`src/rtl/traffic_lamp_decoder_pkg.sv`:
```
// Shared phase-code, lamp-vector and fault-cause definitions for the lamp-driver board.
// Decode helpers are kept here so the filter and the top agree on a single code map.
package traffic_pkg;

  typedef logic [4:0]  code_t;
  typedef logic [11:0] lamp_t;

  localparam code_t PH_NS_LEFT_GO  = 5'd0;
  localparam code_t PH_NS_LEFT_CLR = 5'd1;
  localparam code_t PH_NS_LEFT_END = 5'd2;
  localparam code_t PH_NS_GO_PERM  = 5'd3;
  localparam code_t PH_NS_GO       = 5'd4;
  localparam code_t PH_NS_CLR      = 5'd5;
  localparam code_t PH_NS_ALL_RED  = 5'd6;
  localparam code_t PH_NS_WALK     = 5'd7;
  localparam code_t PH_NS_WALK_CLR = 5'd8;
  localparam code_t PH_RESERVED    = 5'd9;
  localparam code_t PH_EW_LEFT_GO  = 5'd10;
  localparam code_t PH_EW_LEFT_CLR = 5'd11;
  localparam code_t PH_EW_LEFT_END = 5'd12;
  localparam code_t PH_EW_GO_PERM  = 5'd13;
  localparam code_t PH_EW_GO       = 5'd14;
  localparam code_t PH_EW_CLR      = 5'd15;
  localparam code_t PH_EW_ALL_RED  = 5'd16;
  localparam code_t PH_EW_WALK     = 5'd17;
  localparam code_t PH_EW_WALK_CLR = 5'd18;

  localparam logic [1:0] CAUSE_NONE          = 2'b00;
  localparam logic [1:0] CAUSE_ILLEGAL_CODE  = 2'b01;
  localparam logic [1:0] CAUSE_ILLEGAL_TRANS = 2'b10;
  localparam logic [1:0] CAUSE_WATCHDOG      = 2'b11;

  // Lamp-vector bit positions: NS group, EW group, then the two walk lamps.
  localparam int L_NS_RED      = 11;
  localparam int L_NS_YEL      = 10;
  localparam int L_NS_GRN      = 9;
  localparam int L_NS_LEFT_GRN = 8;
  localparam int L_NS_LEFT_YEL = 7;
  localparam int L_EW_RED      = 6;
  localparam int L_EW_YEL      = 5;
  localparam int L_EW_GRN      = 4;
  localparam int L_EW_LEFT_GRN = 3;
  localparam int L_EW_LEFT_YEL = 2;
  localparam int L_NS_WALK     = 1;
  localparam int L_EW_WALK     = 0;

  function automatic logic is_legal_code(input code_t c);
    return (c <= PH_EW_WALK_CLR) && (c != PH_RESERVED);
  endfunction

  function automatic logic is_successor(input code_t cur, input code_t nxt);
    case (cur)
      PH_NS_LEFT_GO:  return nxt == PH_NS_LEFT_CLR;
      PH_NS_LEFT_CLR: return nxt == PH_NS_LEFT_END;
      PH_NS_LEFT_END: return (nxt == PH_NS_GO_PERM) || (nxt == PH_NS_WALK);
      PH_NS_GO_PERM:  return (nxt == PH_NS_GO) || (nxt == PH_NS_CLR);
      PH_NS_GO:       return (nxt == PH_NS_GO_PERM) || (nxt == PH_NS_CLR);
      PH_NS_CLR:      return nxt == PH_NS_ALL_RED;
      PH_NS_ALL_RED:  return nxt == PH_EW_LEFT_GO;
      PH_NS_WALK:     return nxt == PH_NS_WALK_CLR;
      PH_NS_WALK_CLR: return nxt == PH_NS_ALL_RED;
      PH_EW_LEFT_GO:  return nxt == PH_EW_LEFT_CLR;
      PH_EW_LEFT_CLR: return nxt == PH_EW_LEFT_END;
      PH_EW_LEFT_END: return (nxt == PH_EW_GO_PERM) || (nxt == PH_EW_WALK);
      PH_EW_GO_PERM:  return (nxt == PH_EW_GO) || (nxt == PH_EW_CLR);
      PH_EW_GO:       return (nxt == PH_EW_GO_PERM) || (nxt == PH_EW_CLR);
      PH_EW_CLR:      return nxt == PH_EW_ALL_RED;
      PH_EW_ALL_RED:  return nxt == PH_NS_LEFT_GO;
      PH_EW_WALK:     return nxt == PH_EW_WALK_CLR;
      PH_EW_WALK_CLR: return nxt == PH_EW_ALL_RED;
      default:        return 1'b0;
    endcase
  endfunction

  // EW phases are decoded as their NS twin and then the two halves swapped.
  function automatic lamp_t decode_lamps(input code_t c, input logic blink);
    lamp_t l;
    logic  ew_side;
    code_t base;
    l       = '0;
    ew_side = (c >= PH_EW_LEFT_GO);
    base    = ew_side ? code_t'(c - 5'd10) : c;
    case (base)
      PH_NS_LEFT_GO:  begin l[L_NS_LEFT_GRN] = 1'b1; l[L_NS_RED] = 1'b1; l[L_EW_RED] = 1'b1; end
      PH_NS_LEFT_CLR: begin l[L_NS_LEFT_YEL] = 1'b1; l[L_NS_RED] = 1'b1; l[L_EW_RED] = 1'b1; end
      PH_NS_LEFT_END: begin l[L_NS_RED] = 1'b1; l[L_EW_RED] = 1'b1; end
      PH_NS_GO_PERM:  begin l[L_NS_GRN] = 1'b1; l[L_NS_LEFT_YEL] = 1'b1; l[L_EW_RED] = 1'b1; end
      PH_NS_GO:       begin l[L_NS_GRN] = 1'b1; l[L_EW_RED] = 1'b1; end
      PH_NS_CLR:      begin l[L_NS_YEL] = 1'b1; l[L_EW_RED] = 1'b1; end
      PH_NS_ALL_RED:  begin l[L_NS_RED] = 1'b1; l[L_EW_RED] = 1'b1; end
      PH_NS_WALK:     begin l[L_NS_GRN] = 1'b1; l[L_NS_WALK] = 1'b1; l[L_EW_RED] = 1'b1; end
      PH_NS_WALK_CLR: begin l[L_NS_YEL] = 1'b1; l[L_NS_WALK] = blink; l[L_EW_RED] = 1'b1; end
      default:        l = '0;
    endcase
    return ew_side ? {l[6:2], l[11:7], l[0], l[1]} : l;
  endfunction

endpackage

```
`src/rtl/traffic_lamp_decoder_code_sync_filter.sv`:
```
// Two-flop synchroniser on the controller phase pins plus a stability filter that
// pulses cand_valid once each time a synchronised value has held for STABLE_CYCLES samples.
module code_sync_filter
  import traffic_pkg::*;
#(
  parameter int unsigned STABLE_CYCLES = 4
) (
  input  logic  slowclk,
  input  logic  reset,
  input  code_t code_in,
  output code_t cand,
  output logic  cand_valid
);

  localparam int CNT_W = $clog2(STABLE_CYCLES + 1);

  code_t            sync1_q, sync1_d;
  code_t            sync2_q, sync2_d;
  code_t            last_q, last_d;
  logic [1:0]       vld_q, vld_d;
  logic [CNT_W-1:0] cnt_q, cnt_d;
  logic             valid_q, valid_d;
  logic             restart;

  // vld_q marks when sync2_q holds a real pin sample rather than its reset value.
  always_comb begin
    // NOTE: every always_comb output gets a default first so no path can infer a latch.
    sync1_d = code_in;
    sync2_d = sync1_q;
    vld_d   = {vld_q[0], 1'b1};
    last_d  = last_q;
    cnt_d   = cnt_q;
    valid_d = 1'b0;
    restart = vld_q[1] && ((cnt_q == '0) || (sync2_q != last_q));
    if (restart) begin
      last_d  = sync2_q;
      cnt_d   = CNT_W'(1);
      valid_d = (STABLE_CYCLES == 1);
    end else if (vld_q[1] && (cnt_q != CNT_W'(STABLE_CYCLES))) begin
      cnt_d   = cnt_q + 1'b1;
      valid_d = (cnt_q == CNT_W'(STABLE_CYCLES - 1));
    end
  end

  // NOTE: sequential state uses non-blocking assignments so all flops update together.
  always_ff @(posedge slowclk or posedge reset) begin
    if (reset) begin
      sync1_q <= '0;
      sync2_q <= '0;
      last_q  <= '0;
      vld_q   <= '0;
      cnt_q   <= '0;
      valid_q <= 1'b0;
    end else begin
      sync1_q <= sync1_d;
      sync2_q <= sync2_d;
      last_q  <= last_d;
      vld_q   <= vld_d;
      cnt_q   <= cnt_d;
      valid_q <= valid_d;
    end
  end

  assign cand       = last_q;
  assign cand_valid = valid_q;

endmodule

```
`src/rtl/traffic_lamp_decoder.sv`:
```
// Lamp-driver end of the phase-code link: validates each accepted code against the
// phase sequence, drives the lamps, and falls back to flashing all-way red on any fault.
module traffic_lamp_decoder
  import traffic_pkg::*;
#(
  parameter int unsigned STABLE_CYCLES = 4,
  parameter int unsigned FLASH_HALF    = 3125000,
  parameter int unsigned WDOG_CYCLES   = 50000000
) (
  input  logic       slowclk,
  input  logic       reset,
  input  logic [4:0] code_in,
  output logic       ns_red,
  output logic       ns_yel,
  output logic       ns_grn,
  output logic       ns_left_grn,
  output logic       ns_left_yel,
  output logic       ew_red,
  output logic       ew_yel,
  output logic       ew_grn,
  output logic       ew_left_grn,
  output logic       ew_left_yel,
  output logic       ns_walk,
  output logic       ew_walk,
  output logic       fault,
  output logic [1:0] fault_cause
);

  localparam int WDOG_W  = $clog2(WDOG_CYCLES + 1);
  localparam int FLASH_W = $clog2(FLASH_HALF + 1);

  localparam logic [1:0] ST_UNLOCKED = 2'b00;
  localparam logic [1:0] ST_LOCKED   = 2'b01;
  localparam logic [1:0] ST_FAULT    = 2'b10;

  localparam lamp_t ALL_RED = lamp_t'((1 << L_NS_RED) | (1 << L_EW_RED));

  code_t              cand;
  logic               cand_valid;

  logic [1:0]         state_q, state_d;
  code_t              code_q, code_d;
  logic [1:0]         cause_q, cause_d;
  logic [WDOG_W-1:0]  wdog_q, wdog_d;
  logic [FLASH_W-1:0] flash_cnt_q, flash_cnt_d;
  logic               flash_on_q, flash_on_d;
  lamp_t              lamps_q, lamps_d;
  logic               wd_expire, flash_restart;

  code_sync_filter #(
    .STABLE_CYCLES (STABLE_CYCLES)
  ) u_filter (
    .slowclk    (slowclk),
    .reset      (reset),
    .code_in    (code_in),
    .cand       (cand),
    .cand_valid (cand_valid)
  );

  always_comb begin
    state_d   = state_q;
    code_d    = code_q;
    cause_d   = cause_q;
    wdog_d    = wdog_q + 1'b1;
    wd_expire = (wdog_q == WDOG_W'(WDOG_CYCLES - 1));
    case (state_q)
      ST_UNLOCKED: begin
        if (cand_valid) begin
          wdog_d = '0;
          if (!is_legal_code(cand)) begin
            state_d = ST_FAULT;
            cause_d = CAUSE_ILLEGAL_CODE;
          end else begin
            state_d = ST_LOCKED;
            code_d  = cand;
          end
        end else if (wd_expire) begin
          state_d = ST_FAULT;
          cause_d = CAUSE_WATCHDOG;
          wdog_d  = '0;
        end
      end
      ST_LOCKED: begin
        // A repeat of the displayed code is not a change, so it cannot feed the watchdog.
        if (cand_valid && (cand != code_q)) begin
          wdog_d = '0;
          if (!is_legal_code(cand)) begin
            state_d = ST_FAULT;
            cause_d = CAUSE_ILLEGAL_CODE;
          end else if (!is_successor(code_q, cand)) begin
            state_d = ST_FAULT;
            cause_d = CAUSE_ILLEGAL_TRANS;
          end else begin
            code_d = cand;
          end
        end else if (wd_expire) begin
          state_d = ST_FAULT;
          cause_d = CAUSE_WATCHDOG;
          wdog_d  = '0;
        end
      end
      ST_FAULT: begin
        wdog_d = '0;
        if (cand_valid && (cand == PH_NS_LEFT_GO)) begin
          state_d = ST_LOCKED;
          code_d  = PH_NS_LEFT_GO;
          cause_d = CAUSE_NONE;
        end
      end
      default: begin
        state_d = ST_UNLOCKED;
        wdog_d  = '0;
      end
    endcase
  end

  // Flash phase restarts "on" whenever a flashing display is newly entered.
  always_comb begin
    flash_restart = ((state_d == ST_FAULT) && (state_q != ST_FAULT)) ||
                    ((state_d == ST_LOCKED) &&
                     ((state_q != ST_LOCKED) || (code_d != code_q)) &&
                     ((code_d == PH_NS_WALK_CLR) || (code_d == PH_EW_WALK_CLR)));
    flash_cnt_d = flash_cnt_q + 1'b1;
    flash_on_d  = flash_on_q;
    if (flash_restart) begin
      flash_cnt_d = '0;
      flash_on_d  = 1'b1;
    end else if (flash_cnt_q == FLASH_W'(FLASH_HALF - 1)) begin
      flash_cnt_d = '0;
      flash_on_d  = !flash_on_q;
    end
    case (state_d)
      ST_LOCKED: lamps_d = decode_lamps(code_d, flash_on_d);
      ST_FAULT:  lamps_d = flash_on_d ? ALL_RED : '0;
      default:   lamps_d = ALL_RED;
    endcase
  end

  always_ff @(posedge slowclk or posedge reset) begin
    if (reset) begin
      state_q     <= ST_UNLOCKED;
      code_q      <= '0;
      cause_q     <= CAUSE_NONE;
      wdog_q      <= '0;
      flash_cnt_q <= '0;
      flash_on_q  <= 1'b0;
      lamps_q     <= '0;
    end else begin
      state_q     <= state_d;
      code_q      <= code_d;
      cause_q     <= cause_d;
      wdog_q      <= wdog_d;
      flash_cnt_q <= flash_cnt_d;
      flash_on_q  <= flash_on_d;
      lamps_q     <= lamps_d;
    end
  end

  assign ns_red      = lamps_q[L_NS_RED];
  assign ns_yel      = lamps_q[L_NS_YEL];
  assign ns_grn      = lamps_q[L_NS_GRN];
  assign ns_left_grn = lamps_q[L_NS_LEFT_GRN];
  assign ns_left_yel = lamps_q[L_NS_LEFT_YEL];
  assign ew_red      = lamps_q[L_EW_RED];
  assign ew_yel      = lamps_q[L_EW_YEL];
  assign ew_grn      = lamps_q[L_EW_GRN];
  assign ew_left_grn = lamps_q[L_EW_LEFT_GRN];
  assign ew_left_yel = lamps_q[L_EW_LEFT_YEL];
  assign ns_walk     = lamps_q[L_NS_WALK];
  assign ew_walk     = lamps_q[L_EW_WALK];
  assign fault       = (state_q == ST_FAULT);
  assign fault_cause = cause_q;

endmodule

```
`config.mk`:
```
export PLATFORM = asap7
export DESIGN_NAME = traffic_lamp_decoder
export DESIGN_NICKNAME = d
export VERILOG_FILES = /design/src/rtl/traffic_lamp_decoder_pkg.sv /design/src/rtl/traffic_lamp_decoder_code_sync_filter.sv /design/src/rtl/traffic_lamp_decoder.sv
export SDC_FILE = /design/constraint.sdc
export NUM_CORES = 1
export LEC_CHECK = 0
export BUFFER_PORTS_ARGS = -buffer_cell BUFx3_ASAP7_75t_R
export CAP_MARGIN = 20
export CORE_MARGIN = 0.5
export CORE_UTILIZATION = 35
export CORNER = WC
export DETAILED_ROUTE_END_ITERATION = 6
export REMOVE_ABC_BUFFERS = 1
export SETUP_SLACK_MARGIN = 5.0
export SYNTH_ARGS = -nofsm -noshare
export SYNTH_HDL_FRONTEND = slang
export SYNTH_HIERARCHICAL = 1
export SYNTH_MINIMUM_KEEP_SIZE = 0
export SYNTH_SLANG_ARGS = --single-unit
```
`constraint.sdc`:
```
# times in ps, capacitances in fF
create_clock -name slowclk -period 820 [get_ports slowclk]
set_clock_uncertainty 20 [all_clocks]
set_input_delay 41 -clock slowclk [delete_from_list [all_inputs] [get_ports slowclk]]
set_output_delay 41 -clock slowclk [all_outputs]
set_load 2 [all_outputs]
```
======== Yosys cells after proc, flatten, opt, wreduce, memory -nomap -nowiden ========
Cells that the tools add are included.
W data, S select, Z words.
word-level totals
  register bits ........................... 91
  logic and storage cells ................. 164
  input port bits ......................... 7
cells by class
  mux-type cells .......................... 50
  equal/unequal tests ..................... 61
  reduce and logical (&&, ||, !) cells .... 34
  add/subtract/negate cells ............... 4
  magnitude comparators ................... 2
operator list
  operator                 count
  $eq A5 B4 Y1 const B     16
  $mux W26                 3
  $eq A5 B3 Y1 const B     12
  $pmux W26 S2             1
  $mux W22                 2
  $eq A5 B5 Y1 const B     7
  $mux W5                  7
  $eq A5 B2 Y1 const B     6
  $mux W2                  14
  $add A26 B1 Y26 const B  1
  $eq A26 B26 Y1 const B   1
  $mux W12                 2
  $pmux W12 S2             1
  $add A22 B1 Y22 const B  1
  $eq A22 B22 Y1 const B   1
  $pmux W1 S16             1
  $eq A5 B1 Y1 const B     3
  $logic_not A5 Y1         3
  $ne A5 B5 Y1             3
  $pmux W5 S3              1
  $mux W1                  13
  $pmux W2 S3              2
  $logic_or A1 B1 Y1       10
  $reduce_or A9 Y1         1
  24 further kinds         39

======== Depth between registers and ports, before layout ========
  depth in word-level cells ............... 19
  depth in mapped cells ................... 17
  mapped depth without buffers ............ 14

======== By module ========
The synthesis kept the hierarchy.
by module, submodules not included
  module                cells an instance  area an instance (um^2)  instances  sequential area each (um^2)
  traffic_lamp_decoder  461                63.540                   1          26.536
  code_sync_filter      68                 12.218                   1          7.961

======== Worst setup path before layout ========
No wires, ideal clock.
  kind .................................... register -> register
  start point ............................. register wdog_q[0]
  end point ............................... register wdog_q[25]
  stages on the path, launching flop included .. 13
  period minus slack after synthesis ...... 880.6 ps
  data required time ...................... 766.1 ps
  setup time .............................. 33.9 ps
  data arrival time ....................... 826.7 ps
  path slack .............................. -60.6 ps
  path through ............................ DFFASRHQNx1 > OR3x1 > OR3x1 > OR3x1 > OR3x1 > OR3x1 > OR3x1 > OR4x1 > OR3x1 > OR4x1 > OR2x2 > XOR2x2 > AND2x2
on the way
  word-level cells in the longest chain between the ends .. 4
RTL lines
  item                                                      line                                                    text
  start, declared                                           traffic_lamp_decoder.sv:44                              logic [WDOG_W-1:0] wdog_q, wdog_d;
  start signal, assigned                                    traffic_lamp_decoder.sv:152                             wdog_q <= wdog_d;
  $add A26 B1 Y26 / $eq A26 B26 Y1 (equally long branches)  traffic_lamp_decoder.sv:64, traffic_lamp_decoder.sv:65
  $mux W26 (*)                                              traffic_lamp_decoder.sv:77, traffic_lamp_decoder.sv:96
  $mux W26, on equally long branches                        traffic_lamp_decoder.sv:85, traffic_lamp_decoder.sv:68
  $pmux W26 S2 (*)                                          traffic_lamp_decoder.sv:66                              case (state_q)
  via wdog_d[25]                                            traffic_lamp_decoder.sv:44
Mark *: on every way through the listed nets, which the timed path passes. The rest lies on a longest branch.
A chain may end at the register's enable or synchronous reset.

======== Worst setup path after layout ========
  start point ............................. register code_q[2]
  end point ............................... register flash_cnt_q[6]
on the way
  word-level cells in the longest chain between the ends .. 16
RTL lines
  item                                  line                            text
  start, declared                       traffic_lamp_decoder.sv:42      code_t code_q, code_d;
  start signal, assigned                traffic_lamp_decoder.sv:150     code_q <= code_d;
  $eq A5 B4 Y1 (tied with other cells)  traffic_lamp_decoder_pkg.sv:52  case (cur)
  $reduce_or A2 Y1 (no line)            --
  $pmux W1 S16                          traffic_lamp_decoder_pkg.sv:52
  $mux W1                               traffic_lamp_decoder.sv:87      if (!is_legal_code(cand)) begin
  $mux W1                               traffic_lamp_decoder.sv:85      if (cand_valid && (cand != code_q)) begin
  $mux W1                               traffic_lamp_decoder.sv:66
  $mux W5                               traffic_lamp_decoder.sv:90      end else if (!is_successor(code_q, cand)) begin
  $mux W5                               traffic_lamp_decoder.sv:87
  $mux W5                               traffic_lamp_decoder.sv:85
  $pmux W5 S3                           traffic_lamp_decoder.sv:66
  $ne A5 B5 Y1                          traffic_lamp_decoder.sv:121     ((state_q != ST_LOCKED) || (code_d != code_q)) &&
  $logic_or A1 B1 Y1                    traffic_lamp_decoder.sv:121
  $logic_and A1 B1 Y1                   traffic_lamp_decoder.sv:120     ((state_d == ST_LOCKED) &&
  $logic_and A1 B1 Y1                   traffic_lamp_decoder.sv:121
  $logic_or A1 B1 Y1 (*)                traffic_lamp_decoder.sv:119     flash_restart = ((state_d == ST_FAULT) && (state_q != ST_FAULT)) ||
  $mux W22 (*)                          traffic_lamp_decoder.sv:125     if (flash_restart) begin
  via flash_cnt_d[6]                    traffic_lamp_decoder.sv:45      logic [FLASH_W-1:0] flash_cnt_q, flash_cnt_d;
  end signal, assigned                  traffic_lamp_decoder.sv:153     flash_cnt_q <= flash_cnt_d;
  end, declared                         traffic_lamp_decoder.sv:45
Mark *: on every way through the listed nets, which the timed path passes. The rest lies on a longest branch. The select of a mux whose other input is x is not followed.

==> flow_summary.ini <==
[detailed_routing]
dr.pass1.iters = 4
ant_nets = 0
wl_m2_um = 541
drc = 0
wl_m3_um = 747
wl_um = 1400
dr_wl_m4_um = 82
viasPerCell = 6.46
wire_per_inst_um = 1.67
drt_iter0_drc = 93
routed-via-count = 5397

[critical_path]
cp.required_ps = 869
critPathTopFamily = compound AO/OA/AOI/OAI gates
slowest_delay_ps = 122
worst-path-buf-inv = 2
cp-start-kind = flop
worst-endpoint-arrival_ps = 857
path_cells = BUFx6f, OR2x2, OR3x1, OA211x2, OA21x2, OR4x1, AO21x1, AO32x1, AO221x1, AND2x2, OA211x2, NOR2x2, BUFx3, AND3x1
cp_common_cell = OA211x2
path_class = reg2reg
cp-end-kind = flop
crit_slowest_cell = DFFASRHQNx1
crit_path_max_fanout = 6

[yosys]
synth_common_cells = DFFASRHQNx1 (91), INVx1 (59), AND3x1 (58)
synthCells = 529
synth_top_cell_area_share = 0.455
syn_avg_cell_area_um2 = 0.143
syn_area_um2 = 75.8
yosysWarnings = 33
ys_async_sr_fraction = 1.00
synth_area_leaders = DFFASRHQNx1 (46%), AND3x1 (6.7%), NAND2x1 (4.6%)
synth_top_area_cell = DFFASRHQNx1
synth.most_common_cell = DFFASRHQNx1
ys.flop_type = DFFASRHQNx1
ys_seq_area_frac = 0.455
synth-seq-cells = 91
yosysUniqueCellTypes = 36

[sta]
fin_crit_sh = 0.985
rsz0062_at_grt = true
setup_viol = 0
report.final.slew_viol_count = 0
hold_viol_final = 0
fmax_ghz = 1.24
holdWs_ps = 22.3
period_minus_slack_ps = 808
tightest_slew_ps = 205
slew_headroom = 0.360

[layout]
design_area_um2 = 92.6
syn2layout_area_growth_pct = 22.2
antennaDiodeCount = 0
drive_gt1_frac = 0.335
fin_util = 0.434
fillers = 1067
fin_nets = 730

[floorplan]
row_count = 54
initial_core_util = 0.355
die_y_um = 15.7
pin_count = 22
die_x_um = 15.7
coreArea_um2 = 213
floorplan.die_area_um2 = 247

[clock_network]
clk_pin_slew_ps = 43
clkLatencyLatePin_ps = 96
tritoncts = built
cts_sinks = 91
root_buffer = BUFx4
htree_levels = 3
clk_path_buf_depth = 2
numCtsBuffers = 9

[power_and_ir_drop]
finalPower_mw = 0.254
power_frac_seq = 0.374
power.clock.fraction = 0.234
p_switching_mw = 0.0920
power.density_nw_per_um2 = 2750
combPwrFrac = 0.392
ir_worst_vdd_mv = 1.08
p_int_mw = 0.161
p_leak_nw = 1030
switching_share = 0.362

[global_route]
gr-usage-all-layers = 0.0697
grt_pass1_vias = 5076
grt_pass1_wl_um = 2270
gr-total-overflow = 0
grt_start_max_net_pins = 42

[placement]
dpl_cell_area_um2 = 87.5
hpwl_um = 996
gp_congestion = 0.557
port-buffer-count = 21

[run]
maxCapViolations = 0

[min_path]
min_path_type = in2reg

[status]
outcome = complete, no violations
[power by group through the flow]
stage                     Clock [mW]  Combinational (mW)  Sequential [mW]
after floorplan                    0              0.0699           0.0994
after global placement             0              0.0901           0.0978
after detailed placement           0              0.0907           0.0980
after CTS                     0.0611              0.0929           0.0958
after global routing          0.0642               0.105           0.0959
final                         0.0594              0.0998           0.0952
[metrics by stage]
| step | cells | setup WS, ps | TNS, ps |
|---|---|---|---|
| 6_report | 836 | 12.2 | 0 |
| 5_1_grt | 836 | -1.34 | -2.35 |
| 4_1_cts | 824 | 7.68 | 0 |
| 3_5_place_dp | 781 | 3.23 | 0 |
| 3_3_place_gp | 781 | 12.4 | 0 |
| 2_1_floorplan | 597 | -143 | -3191 |
[worst min-delay path: stages]
cell and delay [ps]:
BUFx2 23, BUFx2 26, BUFx2 27, BUFx3 24, BUFx2 26
[path summary, 6_finish.rpt]
check,slack [ps],startpoint,depth (start not counted),endpoint
worst max register to register,12,code_q[2]$_DFF_PP0_,14,flash_cnt_q[6]$_DFF_PP0_
worst min-delay path,22,code_in[0],5,u_filter/sync1_q[0]$_DFF_PP0_
worst max-delay path,12,code_q[2]$_DFF_PP0_,14,flash_cnt_q[6]$_DFF_PP0_
worst min register to register,47,u_filter/sync1_q[3]$_DFF_PP0_,1,u_filter/sync2_q[3]$_DFF_PP0_
min in group asynchronous,23,reset,5,u_filter/cnt_q[2]$_DFFE_PP0P_
max in group asynchronous,522,reset,6,wdog_q[2]$_DFF_PP0_
[layout make-up]
class / instances / area (um2) / share of cell area
clock buffers: 12 / 1.27 / 0.0137
clock inverters: 4 / 0.598 / 0.00646
inverters: 62 / 2.84 / 0.0307
multi-input cells: 352 / 36.7 / 0.396
flip-flops and latches: 91 / 34.5 / 0.373
well taps: 108 / 3.15 / 0.0340
tie cells: 92 / 4.02 / 0.0435
repair buffers: 115 / 9.52 / 0.103
[cells in the final DEF (no fill, tap or decap), types with 3 or more instances in the layout]
cell | Yosys | routed
OR2x2 | 17 | 17
XOR2x2 | 21 | 21
AO21x1 | 25 | 25
NOR3x1 | 3 | 3
AND2x2 | 26 | 26
NAND2x1 | 40 | 40
NOR2x1 | 12 | 11
DFFASRHQNx1 | 91 | 91
OR3x1 | 37 | 37
OAI21x1 | 14 | 14
INVx2 | 2 | 5
AO32x1 | 6 | 6
OA21x2 | 16 | 16
BUFx2 | 15 | 77
BUFx3 | 6 | 30
AOI22x1 | 3 | 3
BUFx4 | 0 | 9
OR4x1 | 17 | 17
AO221x1 | 3 | 3
INVx1 | 59 | 55
AND3x1 | 58 | 58
TIEHIx1 | 2 | 92
XNOR2x2 | 12 | 12
AOI21x1 | 5 | 5
AND4x1 | 10 | 10
OA211x2 | 10 | 10
OR5x1 | 6 | 6
BUFx6f | 1 | 9
[cell families after synthesis]
group,Yosys count,synth area share
simple gates,230,0.280
flops,91,0.455
compound gates,87,0.129
buf+inv,84,0.0599
xor+xnor,35,0.0745
other cells,2,0.00115
[metal layers]
metal,vias up,track usage,part of all wire
M4,30,0.0172,0.059
M3,208,0.149,0.53
M2,3056,0.156,0.39
M6,0,0,0
M7,-,0,0
M5,0,0.0168,0.018
M1,2103,-,-
[flip-flops by register name, summed over array words and instances (netlist names)]
signal               cells
state_q                  2
flash_cnt_q             22
u_filter/sync2_q         5
fault_cause              2
u_filter/cand            5
flash_on_q               1
u_filter/cand_valid      1
u_filter/vld_q           2
wdog_q                  26
u_filter/sync1_q         5
u_filter/cnt_q           3
lamps_q                 12
code_q                   5
[timing repair]
action,4_1_cts,5_1_grt
pin swaps,0,11
endpoints found under the setup margin,19,27
resized for setup,1,13
endpoints found under the hold margin,66,0
setup buffers,4,9
hold buffers,23,0
cloned,0,3
No activity file was read; power rests on OpenSTA's default activity.
